### src/rtl/shift_pkg.sv
// Purpose : shared mode encoding for the universal shift register and its stages.
// Contents: MODE_* 2-bit constants used by every mode decode.
package shift_pkg;

  localparam logic [1:0] MODE_HOLD    = 2'b00;
  localparam logic [1:0] MODE_SHIFT_R = 2'b01;
  localparam logic [1:0] MODE_SHIFT_L = 2'b10;
  localparam logic [1:0] MODE_LOAD    = 2'b11;

endpackage

### src/rtl/shift_stage.sv
// Purpose : one WIDTH-bit stage of the universal shift register.
//           4:1 mux (hold / right neighbour / left neighbour / parallel load)
//           feeding a DFF with synchronous active-low clear.
// Ports   : clk, reset_n   clock and synchronous active-low clear
//           en             clock enable, 0 freezes the stage
//           mode           operation select (shift_pkg MODE_*)
//           i_shr          data taken on SHIFT_R (lower-index neighbour or sin_r)
//           i_shl          data taken on SHIFT_L (higher-index neighbour or sin_l)
//           i_load         data taken on LOAD
//           o_q            registered stage value
module shift_stage #(
  parameter int WIDTH = 1
) (
  input  logic             clk,
  input  logic             reset_n,
  input  logic             en,
  input  logic [1:0]       mode,
  input  logic [WIDTH-1:0] i_shr,
  input  logic [WIDTH-1:0] i_shl,
  input  logic [WIDTH-1:0] i_load,
  output logic [WIDTH-1:0] o_q
);
  import shift_pkg::*;

  logic [WIDTH-1:0] r_q;
  logic [WIDTH-1:0] w_d;

  always_comb begin
    w_d = r_q;
    case (mode)
      MODE_HOLD:    w_d = r_q;
      MODE_SHIFT_R: w_d = i_shr;
      MODE_SHIFT_L: w_d = i_shl;
      MODE_LOAD:    w_d = i_load;
      default:      w_d = r_q;
    endcase
  end

  always_ff @(posedge clk) begin
    if (!reset_n) begin
      r_q <= '0;
    end else if (en) begin
      r_q <= w_d;
    end
  end

  assign o_q = r_q;

endmodule

### src/rtl/univ_shift_reg.sv
// Purpose : parametrised universal shift register, DEPTH stages of WIDTH bits.
//           Hold, shift-right, shift-left and parallel load; a frame counter
//           pulses frame_done when a full word has been shifted in or out.
// Ports   : clk, reset_n   clock and synchronous active-low reset
//           en             clock enable, 0 freezes all state
//           mode           00 HOLD, 01 SHIFT_R, 10 SHIFT_L, 11 LOAD
//           sin_r / sin_l  serial inputs entering stage 0 / stage DEPTH-1
//           pin            parallel load word, slice i -> stage i
//           sout_r/sout_l  stage DEPTH-1 / stage 0
//           pout           all stages, slice i = stage i
//           shift_cnt      shifts since last LOAD or frame wrap
//           frame_done     registered one-cycle pulse on the frame's last shift
module univ_shift_reg #(
  parameter int WIDTH = 1,
  parameter int DEPTH = 3,
  parameter int CNT_W = $clog2(DEPTH + 1)
) (
  input  logic                   clk,
  input  logic                   reset_n,
  input  logic                   en,
  input  logic [1:0]             mode,
  input  logic [WIDTH-1:0]       sin_r,
  input  logic [WIDTH-1:0]       sin_l,
  input  logic [DEPTH*WIDTH-1:0] pin,
  output logic [WIDTH-1:0]       sout_r,
  output logic [WIDTH-1:0]       sout_l,
  output logic [DEPTH*WIDTH-1:0] pout,
  output logic [CNT_W-1:0]       shift_cnt,
  output logic                   frame_done
);
  import shift_pkg::*;

  localparam logic [CNT_W-1:0] CNT_LAST = CNT_W'(DEPTH - 1);

  logic [WIDTH-1:0] w_stage [DEPTH];
  logic [CNT_W-1:0] r_cnt;
  logic             r_done;
  logic             w_shift;

  // End stages take the serial inputs; inner stages chain to their neighbours.
  for (genvar g = 0; g < DEPTH; g++) begin : g_stage
    logic [WIDTH-1:0] w_shr;
    logic [WIDTH-1:0] w_shl;

    if (g == 0) begin : g_first
      assign w_shr = sin_r;
    end else begin : g_inner_r
      assign w_shr = w_stage[g-1];
    end

    if (g == DEPTH - 1) begin : g_last
      assign w_shl = sin_l;
    end else begin : g_inner_l
      assign w_shl = w_stage[g+1];
    end

    shift_stage #(.WIDTH(WIDTH)) u_stage (
      .clk     (clk),
      .reset_n (reset_n),
      .en      (en),
      .mode    (mode),
      .i_shr   (w_shr),
      .i_shl   (w_shl),
      .i_load  (pin[g*WIDTH +: WIDTH]),
      .o_q     (w_stage[g])
    );

    assign pout[g*WIDTH +: WIDTH] = w_stage[g];
  end

  assign w_shift = (mode == MODE_SHIFT_R) || (mode == MODE_SHIFT_L);

  // Both directions advance the same frame; only LOAD or reset restarts it.
  always_ff @(posedge clk) begin
    if (!reset_n) begin
      r_cnt  <= '0;
      r_done <= 1'b0;
    end else begin
      r_done <= 1'b0;
      if (en) begin
        if (mode == MODE_LOAD) begin
          r_cnt <= '0;
        end else if (w_shift) begin
          if (r_cnt == CNT_LAST) begin
            r_cnt  <= '0;
            r_done <= 1'b1;
          end else begin
            r_cnt <= r_cnt + 1'b1;
          end
        end
      end
    end
  end

  assign sout_r     = w_stage[DEPTH-1];
  assign sout_l     = w_stage[0];
  assign shift_cnt  = r_cnt;
  assign frame_done = r_done;

endmodule

### config.mk
export PLATFORM = ihp-sg13g2
export DESIGN_NAME = univ_shift_reg
export DESIGN_NICKNAME = d
export VERILOG_FILES = /design/src/rtl/shift_pkg.sv /design/src/rtl/shift_stage.sv /design/src/rtl/univ_shift_reg.sv
export SDC_FILE = /design/constraint.sdc
export NUM_CORES = 1
export LEC_CHECK = 0
export BUFFER_PORTS_ARGS = -buffer_cell sg13g2_buf_1
export CORE_AREA = 18 18 81 84
export DETAILED_ROUTE_END_ITERATION = 8
export DIE_AREA = 0 0 99 102
export PLACE_DENSITY = 0.46
export SLEW_MARGIN = 25
export SYNTH_ARGS = -nofsm -noshare
export SYNTH_HDL_FRONTEND = slang
export SYNTH_HIERARCHICAL = 1
export SYNTH_SLANG_ARGS = --single-unit
### constraint.sdc
create_clock -name clk -period 0.8 [get_ports clk]
set_input_delay 0.04 -clock clk [delete_from_list [all_inputs] [get_ports clk]]
set_output_delay 0.04 -clock clk [all_outputs]
set_load 0.02 [all_outputs]
Word level (Yosys, flattened, before mapping)
Index checks and enable logic that the tools add are counted.

Flip-flop bits (word level): 6. Input port bits: 10. Logic and storage cells: 27.

Add/sub/neg operators: 1. Eq/ne operators: 4. Mux-type cells: 7. Bitwise operators: 4. Reductions and logical operators: 6.

Operators by type and width (count): $pmux 1 s3 (3); $eq 2x2->1 const B (3); $mux 2 (3); $not 1->1 (4); $reduce_and 2->1 (2); $reduce_or 4->1 (1); $add 2x1->2 const B (1); $eq 2x1->1 const B (1); $logic_not 2->1 (1); $reduce_bool 2->1 (1); $logic_or 1x1->1 (1); $mux 1 (1).

Logic depth before layout (Yosys ltp)
Gate-level depths: netlist of the first run.

Depth in word-level cells: 4. Depth in mapped cells: 3. Gate-level depth less buffers: 3.

By module
The synthesis of the first run kept the hierarchy.

By module, submodules not included: shift_stage (instances 3, cells an instance 10, area each 132.5 um2, sequential area each 49.0 um2); univ_shift_reg (instances 1, cells an instance 18, area each 297.6 um2, sequential area each 147.0 um2).

Least setup slack after synthesis of the first run
Ideal clock, no wire load.

Kind: reg-to-reg. From: register g_stage[0].u_stage.r_q. To: register g_stage[1].u_stage.r_q. Library setup time: 0.120 ns. Arrival: 0.493 ns. Setup slack: 0.187 ns. Stages on the path, launching flop included: 4. Path buffers: 0. Cells stage by stage: dfrbpq_1 -> nand2b_1 -> nand4_1 -> and4_1.

Longest elaborated chain between the ends: 1.

Ends and longest elaborated chain: start, declared (line shift_stage.sv:25) `logic [WIDTH-1:0] r_q;`; start signal, assigned (line shift_stage.sv:43) `r_q <= w_d;`; $pmux 1 s3 (line shift_stage.sv:30) `case (mode)`; end signal, assigned (line shift_stage.sv:43); end, declared (line shift_stage.sv:25).

No other way between the ends. A chain may end at the register's enable or synchronous reset.

Final worst setup path of the first run
Same ends and word-level chain as after synthesis.

==> run summary, run 1 <==
Outcome: finished clean
Reg power frac: 63.2%
Setup TNS: 0 ns
Startpoint Class: flip-flop
Antenna viol nets, final: 0
Clock tree buffer depth: 2
Antenna violations before repair: 0
Tightest Pin Transition: 0.164 ns
Metal4 wire len: 0 µm
Die H: 102 µm
Placed cell count: 69
Worst-path fanout max: 4
# hold bufs at CTS: 0
CTS Sinks: 6
Fin crit period: 0.603 ns
PwrDens: 772 mW/mm²
Fin util: 22.3%
Drt via density: 4.93
CTS tree: built
Non-filler instance count after layout: 72
Synth top area cells: dfrbpq_1 (42%), nand2b_1 (7.8%), o21ai_1 (7.8%)
Comb pwr share: 15.4%
Int Power: 0.545 mW
Worst Path Required: 0.83 ns
Overall Global Routing Usage: 2.30%
Setup crit end kind: flip-flop
Port Buf Inserts: 17
Seq/Total Area, Yosys: 42.3%
DRC: 0
Largest net degree at the start of global routing: 9
Post-cts sizing count: 0
Post-CTS Setup Repair Bufs: 0
Synth cell types: 15
Worst Setup Path Type: reg2reg
GPL Wtd Cong: 0.470
Yosys reg bits: 6
Num CTS Buffers: 3
LEAKAGE: 195 nW
Clock share of power: 21.3%
Switching Share: 20.9%
Post-Route Skew: 0.00349 ns
Total power: 0.689 mW
Vias post-DR: 355
Slew Viols, Final: 0
Detailed placer's ending HPWL: 1.25 mm
Drt pass-1 iters: 2
DRT Wirelength: 1.45 mm
First-pass GRT wire length: 2.49 mm
Die Span X: 99 µm
Area leader, netlist: dfrbpq_1
Clock root buffer: buf_2
Maximum VDD drop: 1860 µV
Avg Cell Area, Syn: 14.5 µm²
Cells after Synth: 48
H-tree depth: 1
Starting density of the core: 17.3%
Tap cells: 0
Clock-pin slew on the worst setup and hold paths: 0.04 ns
Post-DR wirelength/cell: 20.2 µm
Die area: 0.0101 mm²
Share of layout cells above drive strength 1: 9.72%
Sw Pwr: 0.144 mW
Unrepaired setup endpoints after global routing: no
WL Metal2: 791 µm
Routed wl Metal3: 663 µm
Synth warn: 6
Core Footprint: 0.00401 mm²
Vias in the first global route: 384
Post-synth top area share: 42.3%
Synth Cell Area: 695 µm²
Total gr overflow: 0
Max Cap Viol: 0
Hold Path Class: in2reg
Io pins: 18
Antenna diodes: 0
Final hold vios: 0
P&R area growth vs syn: 28.5%
NumNets Final: 84
Max-fanout violation count: 0
Final worst path period share: 75.4%
CP Data Arrival Time: 0.63 ns
Worst skew pair latency: 0.15 ns
Final setup fails: 0
Max Fclk: 1660 MHz
Relative slew margins: 93.5%
Initial drt markers: 20
# rows: 17
## worst max-delay path, stage by stage, from the launching register on
cell	delay, ns
dfrbpq_1	0.21
nand2b_1	0.07
nand4_1	0.05
and4_1	0.16
## cells by family (layout without fill, tap and decap cells)
family,count (synthesis),after routing,synth area share (%)
flops,6,6,42.3
buf+inv,4,26,3.92
compound gates,6,6,7.83
xor+xnor,1,1,2.09
simple gates,27,27,39.7
other cells,4,6,4.18
## registers in the layout (all words and copies together) (netlist names)
name and flops:
shift_cnt 2, g_stage.u_stage/o_q 3, frame_done 1
## final timing paths
kind | start | end | slack, ns | depth (start not counted)
min | reset_n | frame_done$_SDFF_PP0_ | 0.14 | 3
min reg2reg | shift_cnt[0]$_SDFFE_PN0P_ | frame_done$_SDFF_PP0_ | 0.32 | 1
max reg2reg | g_stage[0].u_stage/o_q$_SDFFE_PN0P_ | g_stage[1].u_stage/o_q$_SDFFE_PN0P_ | 0.20 | 3
max | g_stage[0].u_stage/o_q$_SDFFE_PN0P_ | g_stage[1].u_stage/o_q$_SDFFE_PN0P_ | 0.20 | 3
## power groups by stage
stage               combinational (mW)  clock [mW]  sequential [mW]
floorplan                       0.0501           0            0.446
global placement                 0.107           0            0.441
detailed placement               0.107           0            0.441
CTS                              0.108       0.153            0.436
global route                     0.119       0.172            0.438
finish                           0.106       0.147            0.436
## through the flow
| step | area [µm²] | hold WS (ns) | worst slack (ns) |
|---|---|---|---|
| 2_1_floorplan | 709 | 0.128 | 0.187 |
| 4_1_cts | 893 | 0.144 | 0.185 |
| 3_5_place_dp | 865 | 0.299 | 0.103 |
| 5_1_grt | 893 | 0.158 | 0.138 |
| 6_report | 893 | 0.144 | 0.197 |
| 3_3_place_gp | 865 | 0.303 | 0.111 |
## cell usage in the layout (no fill, tap or decap)
cell type,Yosys,routed
nand2_1,3,3
o21ai_1,6,6
nor4_2,1,1
nand2b_1,6,6
xnor2_1,1,1
nor2_1,3,3
buf_8,0,1
buf_1,3,20
nand3_1,5,5
nand4_1,4,4
and4_1,3,3
inv_1,1,1
buf_2,0,4
nand2_2,1,1
dfrbpq_1,6,6
tiehi,4,6
or3_1,1,1
## cell type report
class                           count  area, µm²
Inverter                            1       5.44
Sequential cell                     6        294
Multi-Input combinational cell     34        345
Fill cell                         299       3120
Timing Repair Buffer               22        178
Clock buffer                        3       27.2
Tie cell                            6       43.5
## Yosys cell counts (all sizes together)
library cell	number
nor2	3
nand3	5
o21ai	6
and4	3
nand2	4
nand2b	6
or3	1
inv	1
tiehi	4
nor4	1
buf	3
xnor2	1
nand4	4
dfrbpq	6
## per-layer routing
layer | track usage [%] | up-vias | share of wire, %
Metal1 | - | 215 | -
Metal2 | 5.59 | 140 | 54
Metal3 | 3.79 | 0 | 46
Metal4 | 0 | 0 | 0
Metal5 | 0 | - | 0
Note: power is estimated with default switching activity, not from simulation.
==> run 2, diff against run 1 <==
PLACE_DENSITY = 0.45   (was 0.46)
==> run summary, run 2 (synthesized netlist as in run 1, its figures left out) <==
Outcome: finished clean (unchanged)
Maximum VDD drop: 2710 µV (was 1860 µV)
Non-filler instance count after layout: 72 (unchanged)
Core Footprint: 0.00401 mm² (unchanged)
Share of layout cells above drive strength 1: 9.72% (unchanged)
CTS tree: built (unchanged)
Final worst path period share: 76.0% (was 75.4%)
R2R Path Start: shift_cnt[1]$_SDFFE_PN0P_ (was g_stage[0].u_stage/o_q$_SDFFE_PN0P_)
Startpoint Class: flip-flop (unchanged)
First-pass GRT wire length: 2.36 mm (was 2.49 mm)
GPL Wtd Cong: 0.477 (was 0.470)
Final hold vios: 0 (unchanged)
Post-CTS Setup Repair Bufs: 0 (unchanged)
Max Cap Viol: 0 (unchanged)
DRT Wirelength: 1.46 mm (was 1.45 mm)
Slowest CP cell: dfrbpq_1 (unchanged)
CP delay by family, top: flip-flops (was simple AND/OR/NAND/NOR gates)
Clock-pin slew on the worst setup and hold paths: 0.04 ns (about the same)
Unrepaired setup endpoints after global routing: no (unchanged)
# rows: 17 (unchanged)
Total gr overflow: 0 (unchanged)
Post-DR wirelength/cell: 20.2 µm (about the same)
CP Data Arrival Time: 0.62 ns (was 0.63 ns)
Worst setup path start: shift_cnt[1]$_SDFFE_PN0P_ (was g_stage[0].u_stage/o_q$_SDFFE_PN0P_)
Port Buf Inserts: 17 (unchanged)
Tap cells: 0 (unchanged)
Antenna viol nets, final: 0 (unchanged)
H-tree depth: 1 (unchanged)
Placed cell count: 69 (unchanged)
Max Fclk: 1640 MHz (was 1660 MHz)
Initial drt markers: 12 (was 20)
Worst hold margin: 0.143 ns (was 0.144 ns)
Slew Viols, Final: 0 (unchanged)
Reg2reg end: shift_cnt[1]$_SDFFE_PN0P_ (was g_stage[1].u_stage/o_q$_SDFFE_PN0P_)
Clock root buffer: buf_2 (unchanged)
Pre-CTS WS: 0.113 ns (was 0.103 ns)
Drt pass-1 iters: 4 (was 2)
Worst R2R Path Depth: 3 (unchanged)
Worst skew pair latency: 0.14 ns (was 0.15 ns)
Commonest non-fill, non-tap cell in the layout: buf_1 (unchanged)
Die Span X: 99 µm (unchanged)
Final setup fails: 0 (unchanged)
Setup ws final: 0.192 ns (was 0.197 ns)
R2r setup slk: 0.19 ns (was 0.20 ns)
Tightest Pin Transition: 0.156 ns (was 0.164 ns)
PwrDens: 772 mW/mm² (about the same)
Die H: 102 µm (unchanged)
Post-Route Skew: 0.000119 ns (was 0.00349 ns)
Setup TNS: 0 ns (unchanged)
Detailed placer's ending HPWL: 1.26 mm (was 1.25 mm)
Max reg flops: 3 (unchanged)
Clock tree buffer depth: 2 (unchanged)
Vias post-DR: 387 (was 355)
Drt via density: 5.38 (was 4.93)
Overall Global Routing Usage: 2.18% (was 2.30%)
CTS Sinks: 6 (unchanged)
Worst Setup Path Type: reg2reg (unchanged)
# hold bufs at CTS: 0 (unchanged)
Hold Path Class: in2reg (unchanged)
Critical path cell sequence: inv_1 -> nand4_1 -> o21ai_1 (was nand2b_1 -> nand4_1 -> and4_1)
Biggest cell delay along the critical path: 0.20 ns (was 0.21 ns)
Fin crit period: 0.608 ns (was 0.603 ns)
Antenna diodes: 0 (unchanged)
WP buf/inv: 1 (was 0)
Max-fanout violation count: 0 (unchanged)
Starting density of the core: 17.3% (unchanged)
Vias in the first global route: 400 (was 384)
Worst Path Required: 0.81 ns (was 0.83 ns)
Setup crit end kind: flip-flop (unchanged)
Die area: 0.0101 mm² (unchanged)
LEAKAGE: 194 nW (was 195 nW)
DRC: 0 (unchanged)
NumNets Final: 84 (unchanged)
Io pins: 18 (unchanged)
Most frequent cells in the layout: buf_1 (20), o21ai_1 (6), dfrbpq_1 (6), tiehi (6), nand2b_1 (6) (unchanged)
WP depth: 3 (unchanged)
Antenna violations before repair: 0 (unchanged)
Num CTS Buffers: 3 (unchanged)
Fill cells: 304 (was 299)
Post-cts sizing count: 0 (unchanged)
Hold path cells: 3 (unchanged)
Worst-path fanout max: 4 (unchanged)
Relative slew margins: 93.8% (was 93.5%)
Largest net degree at the start of global routing: 9 (unchanged)
P&R area growth vs syn: 26.4% (was 28.5%)
Worst setup path end: shift_cnt[1]$_SDFFE_PN0P_ (was g_stage[1].u_stage/o_q$_SDFFE_PN0P_)
[run 2: metal layers]
| layer | wire (µm) | vias up | global-route usage, % |
|---|---|---|---|
| Metal5 | 0 | - | 0 |
| Metal1 | - | 212 | - |
| Metal4 | 7 | 0 | 0 |
| Metal2 | 718 | 173 | 5.31 |
| Metal3 | 731 | 2 | 3.57 |
[run 2: worst min path at each step]
stage / end / slack, ns / start
6_report: frame_done$_SDFF_PP0_ / 0.14 / en
2_1_floorplan: frame_done$_SDFF_PP0_ / 0.13 / en
4_1_cts: frame_done$_SDFF_PP0_ / 0.14 / en
3_3_place_gp: frame_done$_SDFF_PP0_ / 0.29 / en
3_5_place_dp: frame_done$_SDFF_PP0_ / 0.30 / en
5_1_grt: frame_done$_SDFF_PP0_ / 0.15 / en
[run 2: through the flow]
stage / power, mW / area, µm² / util, %
2_1_floorplan: 0.496 / 709 / -
3_3_place_gp: 0.545 / 851 / 21.2
3_5_place_dp: 0.545 / 851 / 21.2
4_1_cts: 0.685 / 878 / 21.9
5_1_grt: 0.715 / 878 / 21.9
6_report: 0.678 / 878 / 21.9
[run 2: final cells by class]
type / count / area, µm² / area share (%)
inverter: 1 / 5.44 / 0.620
sequential: 6 / 294 / 33.5
multi-input combinational: 34 / 345 / 39.3
timing repair buffer: 22 / 163 / 18.6
tie: 6 / 43.5 / 4.96
clock buffer: 3 / 27.2 / 3.10
[run 2: power by group]
group / total, mW / internal [mW] / switching, mW
registers: 0.437 / 0.426 / 0.0103
clock network: 0.139 / 0.0735 / 0.0658
logic: 0.102 / 0.0418 / 0.0601
total: 0.678 / 0.542 / 0.136
[run 2: tightest hold or removal path, stage by stage]
cell and delay (ns):
buf_1 0.12, nand2_2 0.06, nor4_2 0.03
